Note: the PDK is modified. The flow below ran on IHP SG13G2 with a modified .lib file, in which the cells' delays, pin capacitances and power were randomly rescaled. The results are therefore not those of the original IHP SG13G2. The other PDK files (.lef, .gds, wire RC) are unchanged.

--- config.mk ---
export PLATFORM = ihp-sg13g2
export DESIGN_NAME = mem_bus_controller
export DESIGN_NICKNAME = d
export VERILOG_FILES = /design/src/rtl/mem_bus_controller.sv
export SDC_FILE = /design/constraint.sdc
export NUM_CORES = 1
export LEC_CHECK = 0
export ABC_CLOCK_PERIOD_IN_PS = 6800
export BUFFER_PORTS_ARGS = -buffer_cell sg13g2_buf_4
export CORE_ASPECT_RATIO = 0.9
export CORE_MARGIN = 20
export CORE_UTILIZATION = 55
export DETAILED_ROUTE_END_ITERATION = 16
export LIB_FILES = /design/modified/sg13g2_stdcell_typ_1p20V_25C.lib
export PLACE_DENSITY = 0.95
export SYNTH_ARGS = -nofsm -noshare
export SYNTH_HDL_FRONTEND = slang
export SYNTH_SLANG_ARGS = --single-unit
--- constraint.sdc ---
create_clock -name clk -period 6.8 [get_ports clk]
set_input_delay 0.68 -clock clk [delete_from_list [all_inputs] [get_ports clk]]
set_output_delay 0.68 -clock clk [all_outputs]
set_load 0.01 [all_outputs]
--- src/rtl/mem_bus_controller.sv ---
// CPU-side bus controller. It decodes each access to the status bank, the internal
// sync-read RAM or the external port, and sequences it through one handshake FSM.
module mem_bus_controller #(
   parameter int unsigned DATA_W        = 32,
   parameter int unsigned INT_MEM_BYTES = 32'h100000,
   parameter int unsigned STATUS_BASE   = 32'h2000,
   parameter int unsigned NUM_STATUS    = 4,
   parameter int unsigned EXT_TIMEOUT   = 255
) (
   input  logic                             clk,
   input  logic                             rst,
   input  logic [31:0]                      cpu_addr,
   input  logic [DATA_W-1:0]                cpu_wdata,
   input  logic                             cpu_read,
   input  logic                             cpu_write,
   output logic [DATA_W-1:0]                cpu_rdata,
   output logic                             cpu_ready,
   output logic                             cpu_bus_err,
   output logic [$clog2(INT_MEM_BYTES)-3:0] ram_addr,
   output logic [DATA_W-1:0]                ram_wdata,
   output logic                             ram_re,
   output logic                             ram_we,
   input  logic [DATA_W-1:0]                ram_rdata,
   output logic [31:0]                      ext_addr,
   output logic [DATA_W-1:0]                ext_wdata,
   output logic                             ext_read,
   output logic                             ext_write,
   input  logic [DATA_W-1:0]                ext_rdata,
   input  logic                             ext_ready,
   output logic [NUM_STATUS*DATA_W-1:0]     status_out,
   output logic                             busy
);

   localparam int unsigned RAM_MSB = $clog2(INT_MEM_BYTES) - 1;
   localparam int unsigned CNT_W   = $clog2(EXT_TIMEOUT + 1);
   localparam logic [31:0] STAT_LO = 32'(STATUS_BASE);
   localparam logic [31:0] STAT_HI = 32'(STATUS_BASE + 4 * NUM_STATUS);
   localparam logic [31:0] RAM_TOP = 32'(INT_MEM_BYTES);
   localparam logic [CNT_W-1:0] CNT_MAX = CNT_W'(EXT_TIMEOUT);

   typedef enum logic [2:0] {
      S_IDLE, S_STAT, S_RAM_REQ, S_RAM_RSP, S_EXT, S_DONE
   } state_t;

   state_t             state_q, state_d;
   logic [31:0]        addr_q, addr_d;
   logic [DATA_W-1:0]  wdata_q, wdata_d;
   logic               wr_q, wr_d;
   logic [CNT_W-1:0]   cnt_q, cnt_d;
   logic               ready_q, ready_d;
   logic               err_q, err_d;
   logic [DATA_W-1:0]  rdata_q, rdata_d;
   logic [DATA_W-1:0]  status_q [NUM_STATUS];
   logic [DATA_W-1:0]  stat_rd;
   logic [3:0]         stat_idx;
   logic               stat_we;
   logic               in_stat;

   assign stat_idx = 4'((cpu_addr - STAT_LO) >> 2);
   assign in_stat  = (cpu_addr >= STAT_LO) && (cpu_addr < STAT_HI);

   always_comb begin
      stat_rd = '0;
      for (int i = 0; i < int'(NUM_STATUS); i++) begin
         if (stat_idx == 4'(i)) stat_rd = status_q[i];
      end
   end

   always_comb begin
      state_d = state_q;
      addr_d  = addr_q;
      wdata_d = wdata_q;
      wr_d    = wr_q;
      cnt_d   = '0;
      ready_d = 1'b0;
      err_d   = 1'b0;
      rdata_d = rdata_q;
      stat_we = 1'b0;
      case (state_q)
         S_IDLE: begin
            if (cpu_read || cpu_write) begin
               addr_d  = cpu_addr;
               wdata_d = cpu_wdata;
               wr_d    = cpu_write;
               if ((cpu_read && cpu_write) || (cpu_addr[1:0] != 2'b00)) begin
                  state_d = S_DONE;
                  ready_d = 1'b1;
                  err_d   = 1'b1;
               end else if (in_stat) begin
                  // Status accesses complete at the accept edge; STAT is the response cycle.
                  state_d = S_STAT;
                  ready_d = 1'b1;
                  if (cpu_write) stat_we = 1'b1;
                  else           rdata_d = stat_rd;
               end else if (cpu_addr < RAM_TOP) begin
                  state_d = S_RAM_REQ;
               end else begin
                  state_d = S_EXT;
               end
            end
         end
         S_STAT:    state_d = S_DONE;
         S_RAM_REQ: begin
            state_d = S_RAM_RSP;
            ready_d = 1'b1;
         end
         S_RAM_RSP: begin
            state_d = S_DONE;
            if (!wr_q) rdata_d = ram_rdata;
         end
         S_EXT: begin
            cnt_d = cnt_q + 1'b1;
            if (ext_ready) begin
               state_d = S_DONE;
               ready_d = 1'b1;
               cnt_d   = '0;
               if (!wr_q) rdata_d = ext_rdata;
            end else if (cnt_d == CNT_MAX) begin
               state_d = S_DONE;
               ready_d = 1'b1;
               err_d   = 1'b1;
               cnt_d   = '0;
               if (!wr_q) rdata_d = '1;
            end
         end
         S_DONE: begin
            if (!cpu_read && !cpu_write) state_d = S_IDLE;
         end
         default: state_d = S_IDLE;
      endcase
   end

   always_ff @(posedge clk or posedge rst) begin
      if (rst) begin
         state_q <= S_IDLE;
         cnt_q   <= '0;
         ready_q <= 1'b0;
         err_q   <= 1'b0;
         rdata_q <= '0;
      end else begin
         state_q <= state_d;
         cnt_q   <= cnt_d;
         ready_q <= ready_d;
         err_q   <= err_d;
         rdata_q <= rdata_d;
      end
   end

   always_ff @(posedge clk) begin
      addr_q  <= addr_d;
      wdata_q <= wdata_d;
      wr_q    <= wr_d;
   end

   always_ff @(posedge clk or posedge rst) begin
      if (rst) begin
         for (int i = 0; i < int'(NUM_STATUS); i++) status_q[i] <= '0;
      end else if (stat_we) begin
         for (int i = 0; i < int'(NUM_STATUS); i++) begin
            if (stat_idx == 4'(i)) status_q[i] <= cpu_wdata;
         end
      end
   end

   for (genvar g = 0; g < int'(NUM_STATUS); g++) begin : g_stat
      assign status_out[g*DATA_W +: DATA_W] = status_q[g];
   end

   // RAM data arrives during RAM_RSP, so it is forwarded while also being captured.
   assign cpu_rdata   = (state_q == S_RAM_RSP && !wr_q) ? ram_rdata : rdata_q;
   assign cpu_ready   = ready_q;
   assign cpu_bus_err = err_q;
   assign ram_addr    = addr_q[RAM_MSB:2];
   assign ram_wdata   = wdata_q;
   assign ram_re      = (state_q == S_RAM_REQ) && !wr_q;
   assign ram_we      = (state_q == S_RAM_REQ) && wr_q;
   assign ext_addr    = addr_q;
   assign ext_wdata   = wdata_q;
   assign ext_read    = (state_q == S_EXT) && !wr_q;
   assign ext_write   = (state_q == S_EXT) && wr_q;
   assign busy        = (state_q != S_IDLE);

endmodule

--- ihp-sg13g2_excerpts/config.mk ---
# Some lines of ihp-sg13g2/config.mk
# A value set with ?= is a default, which the design's own settings replace.
export DONT_USE_CELLS += \
sg13g2_lgcp_1 \
sg13g2_sighold \
sg13g2_slgcp_1 \
sg13g2_dfrbp_2
export CORE_MARGIN ?= 17.5
export PLACE_DENSITY ?= 0.65
export MIN_ROUTING_LAYER    ?= Metal2
export MAX_ROUTING_LAYER    ?= Metal5
--- ihp-sg13g2_excerpts/tech.lef ---
# Some lines of ihp-sg13g2/lef/sg13g2_tech.lef
LAYER Metal2
  TYPE ROUTING ;
  DIRECTION VERTICAL ;
  PITCH 0.48 ;
  WIDTH 0.20 ;
END Metal2
LAYER Metal3
  TYPE ROUTING ;
  DIRECTION HORIZONTAL ;
  PITCH 0.42 ;
  WIDTH 0.20 ;
END Metal3
LAYER Metal4
  TYPE ROUTING ;
  DIRECTION VERTICAL ;
  PITCH 0.48 ;
  WIDTH 0.20 ;
END Metal4
LAYER Metal5
  TYPE ROUTING ;
  DIRECTION HORIZONTAL ;
  PITCH 0.42 ;
  WIDTH 0.20 ;
END Metal5
# Some lines of ihp-sg13g2/lef/sg13g2_stdcell.lef
SITE CoreSite
  CLASS CORE ;
  SIZE 0.48 BY 3.78 ;
END CoreSite
--- ihp-sg13g2_excerpts/setRC.tcl ---
# Some lines of ihp-sg13g2/setRC.tcl
# kohm/um and pF/um, for estimates until the routed wires are extracted.
set_layer_rc -layer Metal2 -resistance 2.53519E-03 -capacitance 1.69121E-04
set_layer_rc -layer Metal3 -resistance 1.54329E-03 -capacitance 1.82832E-04
set_layer_rc -layer Metal4 -resistance 6.31424E-04 -capacitance 1.66454E-04
set_layer_rc -layer Metal5 -resistance 6.84051E-04 -capacitance 8.57431E-05
set_wire_rc -signal -resistance 2.07259E-03 -capacitance 1.73072E-04
set_wire_rc -clock -resistance 2.48603E-03 -capacitance 1.44812E-04
--- ihp-sg13g2_excerpts/modified/cells.lib ---
/* modified .lib: these are not the original PDK's values */
/* An excerpt, not the whole library; the values are the modified ones that the flow read. It holds,
   for a selection of cell families, the type with the most total area after synthesis of the first
   run. It also covers part of the worst setup path after synthesis of the first run. Delay tables
   are given for some arcs of that path, cut to the rows and columns near its slews and loads. Where
   several tables fit an arc's edges, the slowest sets its delay; tables that set no delay on this
   path are left out. The other tables are samples, cut to their first index points. Other cells,
   attributes and tables are omitted. */
/* /design/modified/sg13g2_stdcell_typ_1p20V_25C.lib (modified) */
library (sg13g2_stdcell_typ_1p20V_25C) {
  delay_model : table_lookup;
  capacitive_load_unit (1,pf);
  leakage_power_unit : "1pW";
  time_unit : "1ns";
  voltage_unit : "1V";
  input_threshold_pct_fall : 50;
  input_threshold_pct_rise : 50;
  nom_voltage : 1.2;
  output_threshold_pct_fall : 50;
  output_threshold_pct_rise : 50;
  slew_lower_threshold_pct_fall : 20;
  slew_lower_threshold_pct_rise : 20;
  slew_upper_threshold_pct_fall : 80;
  slew_upper_threshold_pct_rise : 80;
  power_lut_template (POWER_7x7ds1) {
    variable_1 : input_transition_time;
    variable_2 : total_output_net_capacitance;
  }
  lu_table_template (TIMING_DELAY_7x7ds1) {
    variable_1 : input_net_transition;
    variable_2 : total_output_net_capacitance;
  }
  power_lut_template (passive_POWER_7x1ds1) {
    variable_1 : input_transition_time;
  }
  cell (sg13g2_a221oi_1) {
    area : 14.5152;
    pin (Y) {
      direction : "output";
      function : "!((A1*A2)+(B1*B2)+C1)";
      timing () {
        related_pin : "B1";
        timing_sense : negative_unate;
        timing_type : combinational;
        when : "(A1 * !A2 * B2 * !C1)";
        cell_rise (TIMING_DELAY_7x7ds1) {
          index_1 ("0.0186, 0.0966, 0.174");
          index_2 ("0.001, 0.0234");
          values ( \
            "0.157469, 0.488783", \
            "0.201473, 0.537817", \
            "0.233617, 0.580663" \
          );
        }
      }
    }
    pin (A1) {
      direction : "input";
      capacitance : 0.00373785;
    }
    pin (A2) {
      direction : "input";
      capacitance : 0.00378311;
    }
    pin (B1) {
      direction : "input";
      capacitance : 0.00368491;
    }
    pin (B2) {
      direction : "input";
      capacitance : 0.00380594;
    }
    pin (C1) {
      direction : "input";
      capacitance : 0.00359843;
    }
  }
  cell (sg13g2_a22oi_1) {
    area : 10.8486;
    cell_leakage_power : 108.315;
    pin (Y) {
      direction : "output";
      function : "!((A1*A2)+(B1*B2))";
    }
    pin (A1) {
      direction : "input";
      capacitance : 0.00391055;
    }
    pin (A2) {
      direction : "input";
      capacitance : 0.00390057;
    }
    pin (B1) {
      direction : "input";
      capacitance : 0.00382772;
    }
    pin (B2) {
      direction : "input";
      capacitance : 0.00379939;
    }
  }
  cell (sg13g2_and2_1) {
    area : 9.072;
    cell_leakage_power : 52.2918;
    pin (X) {
      direction : "output";
      function : "(A*B)";
      timing () {
        related_pin : "A";
        timing_sense : positive_unate;
        timing_type : combinational;
        cell_rise (TIMING_DELAY_7x7ds1) {
          index_1 ("0.0186, 0.0966, 0.174");
          index_2 ("0.001, 0.0234, 0.039");
          values ( \
            "0.0841978, 0.171554, 0.227057", \
            "0.125079, 0.213671, 0.269077", \
            "0.151906, 0.241548, 0.297241" \
          );
        }
      }
    }
    pin (A) {
      direction : "input";
      capacitance : 0.00289852;
    }
    pin (B) {
      direction : "input";
      capacitance : 0.00289118;
    }
  }
  cell (sg13g2_buf_1) {
    area : 7.2576;
    cell_leakage_power : 56.2617;
    pin (X) {
      direction : "output";
      function : "A";
    }
    pin (A) {
      direction : "input";
      capacitance : 0.00294241;
    }
  }
  cell (sg13g2_buf_4) {
    area : 14.5152;
    pin (X) {
      direction : "output";
      function : "A";
      timing () {
        related_pin : "A";
        timing_sense : positive_unate;
        timing_type : combinational;
        cell_rise (TIMING_DELAY_7x7ds1) {
          index_1 ("0.174, 0.3294");
          index_2 ("0.001, 0.0936");
          values ( \
            "0.153435, 0.239041", \
            "0.200897, 0.292299" \
          );
        }
      }
    }
    pin (A) {
      direction : "input";
      capacitance : 0.00481279;
    }
  }
  cell (sg13g2_buf_8) {
    area : 23.5872;
    pin (X) {
      direction : "output";
      function : "A";
      timing () {
        related_pin : "A";
        timing_sense : positive_unate;
        timing_type : combinational;
        cell_rise (TIMING_DELAY_7x7ds1) {
          index_1 ("0.0186, 0.0966");
          index_2 ("0.001, 0.1872");
          values ( \
            "0.06034, 0.139008", \
            "0.101173, 0.181111" \
          );
        }
      }
    }
    pin (A) {
      direction : "input";
      capacitance : 0.0111355;
    }
  }
  cell (sg13g2_dfrbpq_1) {
    area : 48.9888;
    cell_leakage_power : 214.417;
    pin (Q) {
      direction : "output";
      function : "IQ";
      timing () {
        related_pin : "CLK";
        timing_sense : non_unate;
        timing_type : rising_edge;
        cell_rise (TIMING_DELAY_7x7ds1) {
          index_1 ("0.0186, 0.0966, 0.174");
          index_2 ("0.001, 0.0234");
          values ( \
            "0.153186, 0.217125", \
            "0.190005, 0.254508", \
            "0.215161, 0.279545" \
          );
        }
      }
    }
    pin (CLK) {
      direction : "input";
      capacitance : 0.00268659;
      internal_power () {
        rise_power (passive_POWER_7x1ds1) {
          index_1 ("0.0186, 0.0966, 0.174");
          values ( \
            "0.00894791, 0.00863501, 0.00865639" \
          );
        }
      }
    }
    pin (D) {
      direction : "input";
      capacitance : 0.00137703;
    }
    pin (RESET_B) {
      direction : "input";
      capacitance : 0.00493406;
    }
    ff (IQ,IQN) {
      clear : "RESET_B'";
      clocked_on : "CLK";
      next_state : "D";
    }
  }
  cell (sg13g2_inv_1) {
    area : 5.4432;
    cell_leakage_power : 24.5712;
    pin (Y) {
      direction : "output";
      function : "!(A)";
      timing () {
        related_pin : "A";
        timing_sense : negative_unate;
        timing_type : combinational;
        cell_rise (TIMING_DELAY_7x7ds1) {
          index_1 ("0.0186, 0.0966");
          index_2 ("0.001, 0.0234");
          values ( \
            "0.027968, 0.11546", \
            "0.0541734, 0.173235" \
          );
        }
      }
    }
    pin (A) {
      direction : "input";
      capacitance : 0.00318287;
    }
  }
  cell (sg13g2_mux2_1) {
    area : 18.144;
    cell_leakage_power : 160.12;
    pin (X) {
      direction : "output";
      function : "(!S*A0)+(S*A1)";
      internal_power () {
        related_pin : "S";
        rise_power (POWER_7x7ds1) {
          index_1 ("0.0186, 0.0966");
          index_2 ("0.001, 0.0234, 0.039");
          values ( \
            "0.00653527, 0.00680931, 0.00682911", \
            "0.00646951, 0.00672965, 0.00677169" \
          );
        }
      }
    }
    pin (A0) {
      direction : "input";
      capacitance : 0.00294738;
    }
    pin (A1) {
      direction : "input";
      capacitance : 0.00305769;
    }
    pin (S) {
      direction : "input";
      capacitance : 0.00535333;
    }
  }
  cell (sg13g2_mux2_2) {
    area : 19.9584;
    pin (X) {
      direction : "output";
      function : "(!S*A0)+(S*A1)";
      timing () {
        related_pin : "S";
        timing_sense : negative_unate;
        timing_type : combinational;
        when : "(A0 * !A1)";
        cell_fall (TIMING_DELAY_7x7ds1) {
          index_1 ("0.0186, 0.0966");
          index_2 ("0.001, 0.0468, 0.078");
          values ( \
            "0.175956, 0.262409, 0.304249", \
            "0.212649, 0.299379, 0.341003" \
          );
        }
      }
    }
    pin (A0) {
      direction : "input";
      capacitance : 0.0029384;
    }
    pin (A1) {
      direction : "input";
      capacitance : 0.00304779;
    }
    pin (S) {
      direction : "input";
      capacitance : 0.00534471;
    }
  }
  cell (sg13g2_nand2b_1) {
    area : 9.072;
    cell_leakage_power : 91.3188;
    pin (Y) {
      direction : "output";
      function : "!(!A_N*B)";
    }
    pin (A_N) {
      direction : "input";
      capacitance : 0.00266819;
    }
    pin (B) {
      direction : "input";
      capacitance : 0.00360019;
    }
  }
  cell (sg13g2_nand4_1) {
    area : 10.8864;
    pin (Y) {
      direction : "output";
      function : "!(A*B*C*D)";
      timing () {
        related_pin : "D";
        timing_sense : negative_unate;
        timing_type : combinational;
        cell_fall (TIMING_DELAY_7x7ds1) {
          index_1 ("0.0186, 0.0966, 0.174");
          index_2 ("0.001, 0.0234, 0.039");
          values ( \
            "0.104525, 0.328721, 0.483133", \
            "0.13708, 0.365381, 0.520248", \
            "0.15939, 0.394929, 0.550474" \
          );
        }
      }
    }
    pin (A) {
      direction : "input";
      capacitance : 0.00341653;
    }
    pin (B) {
      direction : "input";
      capacitance : 0.0035823;
    }
    pin (C) {
      direction : "input";
      capacitance : 0.00360459;
    }
    pin (D) {
      direction : "input";
      capacitance : 0.00356921;
    }
  }
  cell (sg13g2_nor3_1) {
    area : 9.072;
    cell_leakage_power : 58.9521;
    pin (Y) {
      direction : "output";
      function : "!(A+B+C)";
      internal_power () {
        related_pin : "C";
        rise_power (POWER_7x7ds1) {
          index_1 ("0.0186, 0.0966, 0.174");
          index_2 ("0.001, 0.0234, 0.039");
          values ( \
            "0.0026707, 0.00296447, 0.00295869", \
            "0.00254933, 0.00277159, 0.00278515", \
            "0.00265521, 0.00272146, 0.00273554" \
          );
        }
      }
    }
    pin (A) {
      direction : "input";
      capacitance : 0.00415515;
    }
    pin (B) {
      direction : "input";
      capacitance : 0.00417072;
    }
    pin (C) {
      direction : "input";
      capacitance : 0.00400029;
    }
  }
  cell (sg13g2_nor4_2) {
    area : 21.7728;
    pin (Y) {
      direction : "output";
      function : "!(A+B+C+D)";
      timing () {
        related_pin : "A";
        timing_sense : negative_unate;
        timing_type : combinational;
        cell_rise (TIMING_DELAY_7x7ds1) {
          index_1 ("0.0186, 0.0966");
          index_2 ("0.001, 0.0468");
          values ( \
            "0.10898, 0.378392", \
            "0.133927, 0.403878" \
          );
        }
      }
    }
    pin (A) {
      direction : "input";
      capacitance : 0.00794725;
    }
    pin (B) {
      direction : "input";
      capacitance : 0.00788968;
    }
    pin (C) {
      direction : "input";
      capacitance : 0.00782744;
    }
    pin (D) {
      direction : "input";
      capacitance : 0.00763688;
    }
  }
  cell (sg13g2_o21ai_1) {
    area : 9.072;
    cell_leakage_power : 82.316;
    pin (Y) {
      direction : "output";
      function : "!((A1+A2)*B1)";
      timing () {
        related_pin : "A1";
        timing_sense : negative_unate;
        timing_type : combinational;
        cell_rise (TIMING_DELAY_7x7ds1) {
          index_1 ("0.0186, 0.0966, 0.174");
          index_2 ("0.001, 0.0234, 0.039");
          values ( \
            "0.0601573, 0.201264, 0.297886", \
            "0.0858135, 0.230429, 0.327305", \
            "0.102496, 0.255389, 0.352619" \
          );
        }
      }
    }
    pin (A1) {
      direction : "input";
      capacitance : 0.00337155;
    }
    pin (A2) {
      direction : "input";
      capacitance : 0.0033406;
    }
    pin (B1) {
      direction : "input";
      capacitance : 0.00320963;
    }
  }
  cell (sg13g2_or2_1) {
    area : 9.072;
    cell_leakage_power : 44.809;
    pin (X) {
      direction : "output";
      function : "(A+B)";
    }
    pin (A) {
      direction : "input";
      capacitance : 0.00261688;
    }
    pin (B) {
      direction : "input";
      capacitance : 0.00243495;
    }
  }
  cell (sg13g2_or4_1) {
    area : 14.5152;
    pin (X) {
      direction : "output";
      function : "(A+B+C+D)";
      timing () {
        related_pin : "A";
        timing_sense : positive_unate;
        timing_type : combinational;
        cell_fall (TIMING_DELAY_7x7ds1) {
          index_1 ("0.0966, 0.174, 0.3294, 0.6408");
          index_2 ("0.001, 0.0234, 0.039");
          values ( \
            "0.250762, 0.353358, 0.402661", \
            "0.273051, 0.376386, 0.425273", \
            "0.3063, 0.412175, 0.461915", \
            "0.351491, 0.463046, 0.514519" \
          );
        }
      }
    }
    pin (A) {
      direction : "input";
      capacitance : 0.00274312;
    }
    pin (B) {
      direction : "input";
      capacitance : 0.00264698;
    }
    pin (C) {
      direction : "input";
      capacitance : 0.00261225;
    }
    pin (D) {
      direction : "input";
      capacitance : 0.00252523;
    }
  }
  cell (sg13g2_tiehi) {
    area : 7.2576;
    cell_leakage_power : 24.9684;
    pin (L_HI) {
      direction : "output";
      function : "1";
    }
  }
  cell (sg13g2_xnor2_1) {
    area : 14.5152;
    cell_leakage_power : 124.651;
    pin (Y) {
      direction : "output";
      function : "!(A^B)";
      timing () {
        related_pin : "A";
        timing_sense : non_unate;
        timing_type : combinational;
        cell_rise (TIMING_DELAY_7x7ds1) {
          index_1 ("0.0186, 0.0966");
          index_2 ("0.001, 0.0234, 0.039");
          values ( \
            "0.0522203, 0.178958, 0.265293", \
            "0.0786603, 0.20984, 0.296524" \
          );
        }
      }
    }
    pin (A) {
      direction : "input";
      capacitance : 0.00680237;
    }
    pin (B) {
      direction : "input";
      capacitance : 0.00615686;
    }
  }
}
The following results are with the modified .lib, not the original.
Word-level counts from Yosys, hierarchy flattened. Cells that the tools add are included.

Register bits after elaboration: 238. Input port bits: 133. Word-level logic and storage cells: 101.

Order comparisons: 3. Add/subtract/negate cells: 2. Mux-type cells: 41. Eq/ne operators: 17. Reduce and logical (&&, ||, !) cells: 26.

Operators with widths (count): $mux W32 (14); $pmux W32 S3 (1); $ge A32 B14 Y1 const B (1); $lt A32 B14 Y1 const B (1); $lt A32 B21 Y1 const B (1); $mux W8 (3); $mux W3 (7); $pmux W3 S5 (1); $ne A2 B2 Y1 const B (7); $mux W1 (13); $reduce_and A2 Y1 (5); $add A8 B1 Y8 const B (1); $eq A4 B2 Y1 const B (2); $eq A8 B8 Y1 const B (1); $logic_and A1 B1 Y1 (8); $reduce_and A8 Y1 (1); $eq A3 B2 Y1 const B (2); $eq A3 B3 Y1 const B (2); $reduce_bool A3 Y1 (2); $sub A6 B1 Y6 const B (1); $eq A4 B1 Y1 const B (1); $logic_not A4 Y1 (1); $eq A3 B1 Y1 const B (1); $logic_not A1 Y1 (3); other kinds (8) (9).

Longest topological paths before layout. Gate-level depths: netlist of the first run.

Word-level depth: 11. Mapped depth: 9. Mapped depth without buffers: 5.

Worst setup path after synthesis of the first run. Ideal clock, no wire load.

Kind: input to register. Start point: in cpu_addr[17]. End point: reg rdata_q[10]. Setup time: 0.122 ns. Data required time: 6.678 ns. Setup slack: 4.512 ns. Data arrival time: 2.166 ns. Stages on the path: 7. Path through: nor4_2 nand4_1 or4_1 a221oi_1 buf_4 buf_8 mux2_2.

Word-level cells in the longest chain between the ends: 4. Elaborated cells on any way between the ends: 5. Those cells by class: 2 x order compare; 1 x eq/ne; 2 x reduce/logical.

Ends and longest elaborated chain: start: declaration (RTL line 12) `input logic [31:0] cpu_addr,`; $ge A32 B14 Y1 / $lt A32 B14 Y1 (equally long branches) (RTL line 60) `assign in_stat = (cpu_addr >= STAT_LO) && (cpu_addr < STAT_HI);`; $logic_and A1 B1 Y1 (*) (RTL line 60); $ne A2 B2 Y1 (no source line) (*); $reduce_and A8 Y1 (no source line) (*); end signal: assignment (RTL line 145) `rdata_q <= rdata_d;`; end: declaration (RTL line 52) `logic [DATA_W-1:0] rdata_q, rdata_d;`.

Mark *: on every way between the ends. The rest lies on a longest branch, timed or not. A chain may end at the register's enable or synchronous reset.

Final worst setup path of the first run.
Start point: in cpu_addr[9]. End point: reg rdata_q[7].

The elaborated chain is that of the path after synthesis.

Use of the excerpt's cells after synthesis of the first run.
Cells by type: dfrbpq_1 (count 238, area 11659.3 µm²); mux2_1 (count 223, area 4046.1 µm²); nor3_1 (count 100, area 907.2 µm²); buf_1 (count 104, area 754.8 µm²); mux2_2 (count 32, area 638.7 µm²); inv_1 (count 107, area 582.4 µm²); a22oi_1 (count 36, area 390.5 µm²); o21ai_1 (count 41, area 372.0 µm²); nand2b_1 (count 36, area 326.6 µm²); and2_1 (count 34, area 308.4 µm²); buf_4 (count 13, area 188.7 µm²); buf_8 (count 8, area 188.7 µm²); xnor2_1 (count 4, area 58.1 µm²); nor4_2 (count 2, area 43.5 µm²); or2_1 (count 4, area 36.3 µm²); nand4_1 (count 3, area 32.7 µm²); a221oi_1 (count 1, area 14.5 µm²); or4_1 (count 1, area 14.5 µm²); tiehi (count 1, area 7.3 µm²); types not in the excerpt (13) (count 89, area 878.2 µm²); total (count 1077, area 21448.5 µm²).

Slew, load and delay along the worst setup path after synthesis of the first run. Ideal clock, no wire load.

Kind: input to register. Input arrival: 0.6800 ns.

Arcs: nor4_2 (arc A->Y, edge in and out fall->rise, slew at the input 0.0000 ns, output load 0.0037 pF, cell delay 0.1190 ns, output arrival 0.7990 ns); nand4_1 (arc D->Y, edge in and out rise->fall, slew at the input 0.0916 ns, output load 0.0181 pF, cell delay 0.3094 ns, output arrival 1.1084 ns); or4_1 (arc A->X, edge in and out fall->fall, slew at the input 0.2899 ns, output load 0.0037 pF, cell delay 0.3105 ns, output arrival 1.4189 ns); a221oi_1 (arc B1->Y, edge in and out fall->rise, slew at the input 0.0549 ns, output load 0.0050 pF, cell delay 0.2378 ns, output arrival 1.6567 ns); buf_4 (arc A->X, edge in and out rise->rise, slew at the input 0.2194 ns, output load 0.0448 pF, cell delay 0.2086 ns, output arrival 1.8653 ns); buf_8 (arc A->X, edge in and out rise->rise, slew at the input 0.0730 ns, output load 0.0540 pF, cell delay 0.1114 ns, output arrival 1.9767 ns); mux2_2 (arc S->X, edge in and out rise->fall, slew at the input 0.0454 ns, output load 0.0014 pF, cell delay 0.1893 ns, output arrival 2.1660 ns).

Data arrival time: 2.1660 ns. Data required time: 6.6782 ns. Setup slack: 4.5122 ns.

The following results are with the modified .lib, not the original.
==> out/qor.csv, run 1 <==
stage;metric;value;unit
run;max_cap_violations;0;
cells_and_area;final_cells;1584;
synthesis;synth_warnings;1;
die;core-area;37700;um^2
setup_path;cp_data_arrival_time;3.71;ns
grt;grt_pass1_wl;88.5;mm
route;drcViolationCount;0;
timing;finalSetupViolCount;0;
setup_path;path_max_fanout;8;
synthesis;ys_seq_area_share;54.4;%
grt;grtUsageTotal;14.0;%
run_status;status;complete, no violations;
grt;grt_pass1_vias;10400;
cts;post-cts-setup-buffers;0;
timing;timing.fmax;287;MHz
route;wl_per_cell;38.7;um
route;antenna_left;0;
synthesis;synthCells;1077;
die;die_w;248;um
die;die_area;56400;um^2
cells_and_area;final_common_cell;buf_4;
cts;cts_resized;0;
timing;final-max-slew-violation-count;0;
power_and_ir_drop;cellPowerDensity;120;nW/um^2
cts;clkSlewWorstSetupHoldPaths;0.03;ns
setup_path;crit_path_end_kind;register;
route;wl_metal2;30.4;mm
timing;timing.final.crit_period;3.49;ns
synthesis;synth_area;21400;um^2
setup_path;worstReg2RegStart;cnt_q[6];
setup_path;timing.critical_path.to;rdata_q[7];
power_and_ir_drop;vdd_drop_max;4960;uV
die;tap_cells;0;
power_and_ir_drop;power.leakage;399;nW
timing;hold_viol;0;
cts;clk_latency;0.35;ns
grt;antenna_found_initial;0;
hold_path;hold_path_class;reg -> reg;
placed_design;place.gp.congestion;0.633;
cts;cts_buffer_depth;3;
grt;overflow;0;
placed_design;placed_cells;1542;
die;ios;414;
cts;cts_buffers;39;
route;wl;61.3;mm
timing;tightest_slew;1.23;ns
route;dr_wl_metal4;3.79;mm
synthesis;ys_ff_latch;238;
route;drtIter0Drc;658;
route;dr_wl_metal3;27.0;mm
cts;ctsHoldBuffers;0;
cts;root_buffer;buf_8;
grt;grt_start_max_net_pins;9;
setup_path;critPathKind;in -> reg;
synthesis;synth_cell_types;32;
route;viasPerCell;6.41;
cts;cts_sinks;238;
setup_path;crit_start;cpu_addr[9];
cells_and_area;final_cell_mix;413 x buf_4, 238 x dfrbpq_1, 223 x mux2_1;
cells_and_area;drive_gt1_share;31.0;%
synthesis;syn_avg_cell_area;19.9;um^2
setup_path;rrSetupSlack;3.65;ns
placed_design;dp_hpwl;48.1;mm
die;initial_core_util;56.9;%
timing;fin_crit_sh;51.3;%
route;dr.pass1.iters;5;
hold_path;min_path_cells;1;
die;chipHeight;227;um
setup_path;rr_endpoint;rdata_q[7];
timing;max-slew-margin-rel;50.9;%
cells_and_area;diodes;0;
cells_and_area;final_util;77.6;%
placed_design;io_buffers;413;
setup_path;cp.required;7.03;ns
timing;setup_tns;0;ns
die;num_rows;48;
route;dr_total_vias;10200;
cells_and_area;area_delta_synth_final;36.4;%
setup_path;startpoint_type;primary input;
timing;fanout_violations;0;
cts;cts_tree;done;
cts;cts_max_level;3;
cells_and_area;nets;1716;
timing;rsz0062_at_grt;false;
timing;clock_skew;0.00930;ns
setup_path;worstRegToRegCells;7;
## synth_stat cells, drive strengths merged
master	instances	area share [%]
mux2	255	22
dfrbpq	238	54
buf	126	5.3
inv	107	2.7
nor3	101	4.3
nor4	43	2.3
o21ai	41	1.7
nand2b	37	1.6
a22oi	36	1.8
and2	34	1.4
nor2	20	0.68
nand2	9	0.30
nand3	7	0.30
or2	4	0.17
xnor2	4	0.27
nand4	3	0.15
xor2	3	0.20
a21o	2	0.12
a21oi	1	0.042
a221oi	1	0.068
dlygate4sd2	1	0.068
nand3b	1	0.059
or3	1	0.059
or4	1	0.068
tiehi	1	0.034
## worst max-delay path, stage by stage
cell and delay, ns:
buf_4 0.07, nor4_2 0.14, nand4_1 0.46, or4_1 0.37, a221oi_1 1.01, buf_1 0.44, buf_1 0.29, mux2_2 0.25
## final cells by class
| cell class | count | area, um^2 |
|---|---|---|
| clock buffers | 41 | 1660 |
| multi-input cells | 604 | 8050 |
| inverters | 107 | 582 |
| flip-flops and latches | 238 | 11700 |
| repair buffers | 528 | 6830 |
| tie cells | 65 | 472 |
| clock inverters | 1 | 7.26 |
| fillers | 1305 | 8450 |
## per-layer routing
metal,global-route usage (%),vias up,part of all wire (%)
Metal5,0,-,0.065
Metal4,0.802,6,6.2
Metal3,21.7,525,44
Metal2,35.0,4823,50
Metal1,-,4801,-
## registers in the layout, summed over array words and instances, names as in the netlist
signal / flops
rdata_q: 32
cpu_ready: 1
state_q: 3
cnt_q: 8
ext_addr: 32
cpu_bus_err: 1
ext_wdata: 32
wr_q: 1
status_out: 128
## worst min path at each step
| stage | from | end | slack (ns) |
|---|---|---|---|
| after floorplan | cnt_q[0] | cnt_q[0] | 0.30 |
| after global placement | ext_addr[8] | ext_addr[8] | 0.31 |
| after detailed placement | rdata_q[14] | rdata_q[14] | 0.32 |
| after CTS | ext_addr[29] | ext_addr[29] | 0.34 |
| after global routing | ext_addr[31] | ext_addr[31] | 0.35 |
| final | ext_addr[29] | ext_addr[29] | 0.33 |
## metrics by stage
step | hold WS, ns | worst slack [ns] | area, um^2 | power, mW
6_report | 0.333 | 3.31 | 29300 | 3.52
5_1_grt | 0.348 | 3.16 | 29300 | 3.61
4_1_cts | 0.335 | 3.33 | 29300 | 3.51
3_5_place_dp | 0.323 | 2.99 | 27600 | 2.41
3_3_place_gp | 0.311 | 3.08 | 27600 | 2.39
2_1_floorplan | 0.297 | 2.06 | 21900 | 2.05
## cells by family after synthesis
logic type | synth area share [%]
buffers and inverters | 8.10
other | 0.0338
XOR/XNOR | 0.474
flip-flops | 54.4
multiplexers | 21.8
AND/OR/NAND/NOR | 11.4
AO/OA/AOI/OAI | 3.78
## power by group
group / internal [mW] / switching [mW]
sequential: 1.72 / 0.0988
combinational: 0.315 / 0.277
clock: 0.646 / 0.459
total: 2.68 / 0.835
Note: power is estimated with default switching activity, not from simulation.
==> run 2, diff against run 1 <==
==> config.mk (replaced) <==
export PLATFORM = ihp-sg13g2
export DESIGN_NAME = mem_bus_controller
export DESIGN_NICKNAME = d
export VERILOG_FILES = /design/src/rtl/mem_bus_controller.sv
export SDC_FILE = /design/constraint.sdc
export NUM_CORES = 1
export LEC_CHECK = 0
export ABC_AREA = 1
export ABC_CLOCK_PERIOD_IN_PS = 3300
export BUFFER_PORTS_ARGS = -buffer_cell sg13g2_buf_4
export CORE_ASPECT_RATIO = 0.9
export CORE_MARGIN = 20
export CORE_UTILIZATION = 52
export DETAILED_ROUTE_END_ITERATION = 16
export LIB_FILES = /design/modified/sg13g2_stdcell_typ_1p20V_25C.lib
export PLACE_DENSITY = 0.94
export SYNTH_ARGS = -nofsm -noshare
export SYNTH_HDL_FRONTEND = slang
export SYNTH_SLANG_ARGS = --single-unit
==> constraint.sdc (replaced) <==
create_clock -name clk -period 3.3 [get_ports clk]
set_input_delay 0.33 -clock clk [delete_from_list [all_inputs] [get_ports clk]]
set_output_delay 0.33 -clock clk [all_outputs]
set_load 0.01 [all_outputs]
The following results are with the modified .lib, not the original.
==> out/qor.csv, run 2 <==
stage;metric;value;unit
grt;antenna_found_initial;0;
synthesis;synth-main-ff-cell;dfrbpq_1;
placed_design;place.gp.congestion;0.606;
die;core-area;40600;um^2
cts;cts_resized;0;
route;wl;61.7;mm
die;ios;414;
synthesis;synth_common_cells;311 x o21ai_1, 247 x nand2_1, 238 x dfrbpq_1;
die;die_w;255;um
route;wl_per_cell;32.0;um
die;tap_cells;0;
grt;grtUsageTotal;13.3;%
route;dr_wl_metal4;3.23;mm
grt;overflow;0;
die;chipHeight;234;um
placed_design;placed_area;27700;um^2
grt;grt_pass1_wl;89.2;mm
die;initial_core_util;53.4;%
cts;cts_max_level;3;
synthesis;synth_cell_types;29;
synthesis;synth_top_area_cell;dfrbpq_1;
cts;cts_buffers;39;
setup_path;cp_data_arrival_time;2.54;ns
synthesis;synth_area;21600;um^2
cells_and_area;final_cell_mix;413 x buf_4, 311 x o21ai_1, 247 x nand2_1;
placed_design;dp_hpwl;51.0;mm
timing;max-slew-margin-rel;77.6;%
cts;cts_sinks;238;
cts;clk_latency;0.35;ns
route;drcViolationCount;0;
setup_path;critPathKind;reg -> reg;
cts;post-cts-setup-buffers;0;
power_and_ir_drop;fin_total_pwr;8.71;mW
die;num_rows;50;
route;drtIter0Drc;761;
route;dr_total_vias;11400;
cells_and_area;final_common_cell;buf_4;
timing;fin_crit_sh;70.1;%
timing;tightest_slew;0.563;ns
hold_path;min_path_cells;2;
cts;root_buffer;buf_8;
cells_and_area;largest_register_ffs;128;
timing;hold_viol;0;
cts;cts_buffer_depth;3;
route;wl_metal2;31.6;mm
power_and_ir_drop;vdd_drop_max;4620;uV
power_and_ir_drop;power.leakage;457;nW
setup_path;startpoint_type;register;
power_and_ir_drop;cellPowerDensity;297;nW/um^2
grt;grt_pass1_vias;11200;
timing;fanout_violations;0;
route;antenna_left;0;
setup_path;worstRegToRegCells;11;
cts;ctsHoldBuffers;0;
hold_path;holdPathEnd;ext_addr[28];
synthesis;synth_top_area_share;53.9;%
synthesis;syn_avg_cell_area;15.5;um^2
synthesis;yosysMostFrequentCell;o21ai_1;
timing;finalSetupViolCount;0;
timing;timing.fmax;432;MHz
run;max_cap_violations;0;
route;dr_wl_metal3;26.8;mm
die;die_area;59500;um^2
synthesis;ys_ff_latch;238;
setup_path;crit_path_end_kind;register;
cells_and_area;area_delta_synth_final;35.7;%
cells_and_area;final_util;72.4;%
cells_and_area;diodes;0;
timing;timing.final.crit_period;2.31;ns
cells_and_area;nets;2058;
synthesis;yosys-top-cells-area;dfrbpq_1 54%, o21ai_1 13%, nand2_1 8.3%, inv_1 3.4%, nor3_1 3.1%;
setup_path;worstReg2RegStart;state_q[0];
synthesis;ys_seq_area_share;53.9;%
placed_design;io_buffers;413;
timing;setup_tns;0;ns
timing;clock_skew;0.00730;ns
timing;final-max-slew-violation-count;0;
cts;clkSlewWorstSetupHoldPaths;0.03;ns
hold_path;hp-start;cpu_addr[28];
run_status;status;complete, no violations;
setup_path;path_max_fanout;8;
route;viasPerCell;5.93;
timing;rsz0062_at_grt;false;
cts;cts_tree;done;
hold_path;hold_path_class;in -> reg;
setup_path;cp.required;3.52;ns
setup_path;rr_endpoint;status_out[47];
synthesis;synthCells;1392;
grt;grt_start_max_net_pins;9;
cells_and_area;fin_area;29400;um^2
synthesis;synth_warnings;1;
setup_path;rrSetupSlack;0.99;ns
route;dr.pass1.iters;5;
cells_and_area;drive_gt1_share;24.8;%
## run 2: cell types whose count changed in the layout (fill, tap and decap cells not counted), sizes merged, moves of 31 or more
cell and change:
nand2b -31, and2 -33, o21ai +270, nand2 +244, inv +34, mux2 -236, nor2 +73, nor4 -41
nor2b +69, buf +32, a22oi -35
## run 2: power by group
group	total, mW	switching [mW]	internal [mW]
logic	2.35	1.29	1.06
clock network	2.24	0.906	1.33
registers	4.12	0.319	3.80
## run 2: through the flow
stage / hold slack (ns) / cells / worst slack (ns)
6_report: 0.192 / 1926 / 0.985
5_1_grt: 0.155 / 1926 / 0.800
4_1_cts: 0.164 / 1926 / 0.974
3_5_place_dp: 0.276 / 1884 / 0.835
3_3_place_gp: 0.269 / 1884 / 0.896
2_1_floorplan: 0.259 / 1456 / 0.812
## run 2: how the worst max path moves through the flow
stage	startpoint	end	slack [ns]
floorplan	rst	cnt_q[0]	0.81
global placement	cpu_addr[5]	rdata_q[20]	0.90
detailed placement	cpu_addr[5]	rdata_q[19]	0.84
CTS	state_q[0]	cpu_rdata[1]	0.97
global route	state_q[0]	status_out[51]	0.80
finish	state_q[0]	status_out[47]	0.99
## run 2: critical path, stage by stage, from the launching register on
cell      delay (ns)
dfrbpq_1        0.22
nor2_2          0.12
nand2_2         0.26
inv_4           0.08
nand2_2         0.12
nand3b_1        0.33
nand2b_1        0.29
buf_1           0.24
buf_1           0.17
buf_1           0.19
nand2_1         0.10
o21ai_1         0.07
## run 2: kinds of logic (layout without fill, tap and decap cells)
kind of cell    count (synthesis)  in the layout  synth area share [%]
compound gates                346            346                  14.9
other cells                     1             65                0.0335
flops                         238            238                  53.9
mux                            19             19                  1.59
xor+xnor                        2              2                 0.134
simple gates                  513            513                  19.0
buf+inv                       273            743                  10.4
## run 2: layout make-up
class                           count  area, um^2
Clock inverter                      1        7.26
Multi-Input combinational cell    880        7710
Fill cell                        1724       11200
Clock buffer                       41        1660
Timing Repair Buffer              560        7060
Inverter                          141         787
Sequential cell                   238       11700
Tie cell                           65         472
## run 2: routing by layer
metal,up-vias,GRT usage (%),part of all wire (%)
Metal1,5652,-,-
Metal2,5290,33.4,51
Metal3,477,20.8,43
Metal4,11,0.241,5.2
Metal5,-,0,0.12
==> run 3, diff against run 2 <==
--- a/config.mk
+++ b/config.mk
@@ -6,14 +6,14 @@
 export NUM_CORES = 1
 export LEC_CHECK = 0
 export ABC_AREA = 1
-export ABC_CLOCK_PERIOD_IN_PS = 3300
+export ABC_CLOCK_PERIOD_IN_PS = 1950
 export BUFFER_PORTS_ARGS = -buffer_cell sg13g2_buf_4
 export CORE_ASPECT_RATIO = 0.9
 export CORE_MARGIN = 20
-export CORE_UTILIZATION = 52
+export CORE_UTILIZATION = 47
 export DETAILED_ROUTE_END_ITERATION = 16
 export LIB_FILES = /design/modified/sg13g2_stdcell_typ_1p20V_25C.lib
-export PLACE_DENSITY = 0.94
+export PLACE_DENSITY = 0.9
 export SYNTH_ARGS = -nofsm -noshare
 export SYNTH_HDL_FRONTEND = slang
 export SYNTH_SLANG_ARGS = --single-unit
==> constraint.sdc (replaced) <==
create_clock -name clk -period 1.95 [get_ports clk]
set_input_delay 0.195 -clock clk [delete_from_list [all_inputs] [get_ports clk]]
set_output_delay 0.195 -clock clk [all_outputs]
set_load 0.01 [all_outputs]
The following results are with the modified .lib, not the original.
==> out/qor.csv, run 3 (synthesis gave the netlist of run 2 again) <==
stage;metric;value;unit
run_status;status;complete, no violations;
timing;finalWorstSetupSlack;0.114;ns
setup_path;startpoint_type;register;
cells_and_area;nets;2101;
die;die_area;64800;um^2
setup_path;cp_data_arrival_time;2.06;ns
cells_and_area;drive_gt1_share;27.2;%
placed_design;io_buffers;413;
route;dr_wl_metal3;27.9;mm
hold_path;holdPathEnd;ext_addr[15];
route;drcViolationCount;0;
cells_and_area;largest_register_ffs;128;
timing;tightest_slew;0.391;ns
hold_path;min_path_cells;2;
timing;fanout_violations;0;
timing;hold_viol;0;
cells_and_area;area_delta_synth_final;38.5;%
timing;whs;0.0553;ns
grt;grt_pass1_wl;91.1;mm
hold_path;hp-start;cpu_addr[15];
cells_and_area;diodes;0;
timing;timing.final.crit_period;1.84;ns
route;wl_per_cell;32.1;um
die;num_rows;53;
grt;grt_pass1_vias;11600;
route;viasPerCell;5.90;
route;wl_metal2;32.4;mm
route;wl;63.2;mm
cts;clk_latency;0.35;ns
timing;finalSetupViolCount;0;
setup_path;slowest_stage;dfrbpq_1;
placed_design;dp_hpwl;52.7;mm
route;dr_wl_metal4;2.88;mm
die;die_w;266;um
hold_path;hold_path_class;in -> reg;
die;chipHeight;244;um
die;initial_core_util;47.9;%
setup_path;rrSetupSlack;0.11;ns
setup_path;rr_endpoint;rdata_q[29];
route;drtIter0Drc;711;
grt;antenna_found_initial;0;
timing;timing.fmax;545;MHz
setup_path;crit_family;simple AND/OR/NAND/NOR gates;
cts;cts_tree;done;
grt;grt_start_max_net_pins;9;
cts;cts_sinks;238;
die;ios;414;
route;dr.pass1.iters;5;
route;dr_total_vias;11600;
cts;clkSlewWorstSetupHoldPaths;0.03;ns
setup_path;crit_path_end_kind;register;
die;tap_cells;0;
cts;cts_buffers;39;
cells_and_area;final_common_cell;buf_4;
cts;root_buffer;buf_8;
setup_path;worstReg2RegStart;cnt_q[0];
cells_and_area;final_cell_mix;428 x buf_4, 311 x o21ai_1, 246 x nand2_1;
cts;cts_max_level;3;
power_and_ir_drop;power.leakage;563;nW
cts;ctsHoldBuffers;0;
grt;overflow;0;
timing;final-max-slew-violation-count;0;
placed_design;dp_slack;-0.147;ns
setup_path;path_common_cell;o21ai_1;
timing;clock_skew;0.00929;ns
grt;grtUsageTotal;12.5;%
setup_path;critPathKind;reg -> reg;
timing;fin_crit_sh;94.2;%
setup_path;critPathMaxStageDelay;0.22;ns
cts;cts_buffer_depth;3;
timing;max-slew-margin-rel;84.4;%
setup_path;worst-path-buf-inv;3;
power_and_ir_drop;vdd_drop_max;11600;uV
power_and_ir_drop;fin_total_pwr;15.0;mW
setup_path;path_max_fanout;7;
die;core-area;45200;um^2
cells_and_area;final_util;66.3;%
run;max_cap_violations;0;
setup_path;cp.required;2.17;ns
power_and_ir_drop;cellPowerDensity;500;nW/um^2
setup_path;worstRegToRegCells;12;
placed_design;place.gp.congestion;0.583;
route;antenna_left;0;
setup_path;path_cells;nand2_2 -> nor2_2 -> nand2_2 -> nor3_2 -> xnor2_1 -> nor2b_1 -> o21ai_1 -> buf_2 -> buf_1 -> buf_2 -> o21ai_1 -> o21ai_1;
[run 3: changes by cell type in the layout (fill, tap and decap cells not counted), sizes merged]
cell,delta
buf,+43
[run 3: layout make-up]
class / count / area [um^2]
Inverter: 141 / 793
Fill cell: 2124 / 15200
Timing Repair Buffer: 603 / 7640
Tie cell: 65 / 472
Sequential cell: 238 / 11700
Multi-Input combinational cell: 880 / 7720
Clock buffer: 41 / 1660
Clock inverter: 1 / 7.26
[run 3: how the worst max path moves through the flow]
stage / from / endpoint / slack [ns] / depth (start not counted)
floorplan: cnt_q[0] / rdata_q[13] / 0.43 / 12
global placement: cpu_addr[27] / status_out[73] / -0.08 / 12
detailed placement: cpu_addr[27] / status_out[76] / -0.15 / 12
CTS: state_q[0] / cpu_rdata[30] / 0.02 / 8
global route: cnt_q[0] / rdata_q[29] / -0.02 / 12
finish: cnt_q[0] / rdata_q[29] / 0.11 / 12
[run 3: stage by stage]
stage | std cells | setup TNS (ns) | cell area, um^2
floorplan | 1456 | 0 | 22100
global placement | 1915 | -1.86 | 28200
detailed placement | 1918 | -4.09 | 28200
CTS | 1961 | 0 | 29900
global route | 1969 | -0.123 | 30000
finish | 1969 | 0 | 30000
[run 3: where the power goes]
group / switching (mW) / total [mW] / internal (mW)
combinational: 2.25 / 4.16 / 1.91
sequential: 0.536 / 6.96 / 6.43
clock: 1.59 / 3.84 / 2.25
total: 4.37 / 15.0 / 10.6
[run 3: layer usage]
| metal | GRT usage (%) | part of all wire (%) | vias to the layer above |
|---|---|---|---|
| Metal5 | 0 | 0.057 | - |
| Metal4 | 0.509 | 4.6 | 4 |
| Metal3 | 19.8 | 44 | 406 |
| Metal2 | 30.7 | 51 | 5463 |
| Metal1 | - | - | 5746 |
[run 3: timing repair]
item                                    in CTS  in global routing
setup buffers                                1                  8
resized for setup                            5                  7
pin swaps                                    0                  9
endpoints found under the setup margin      38                114
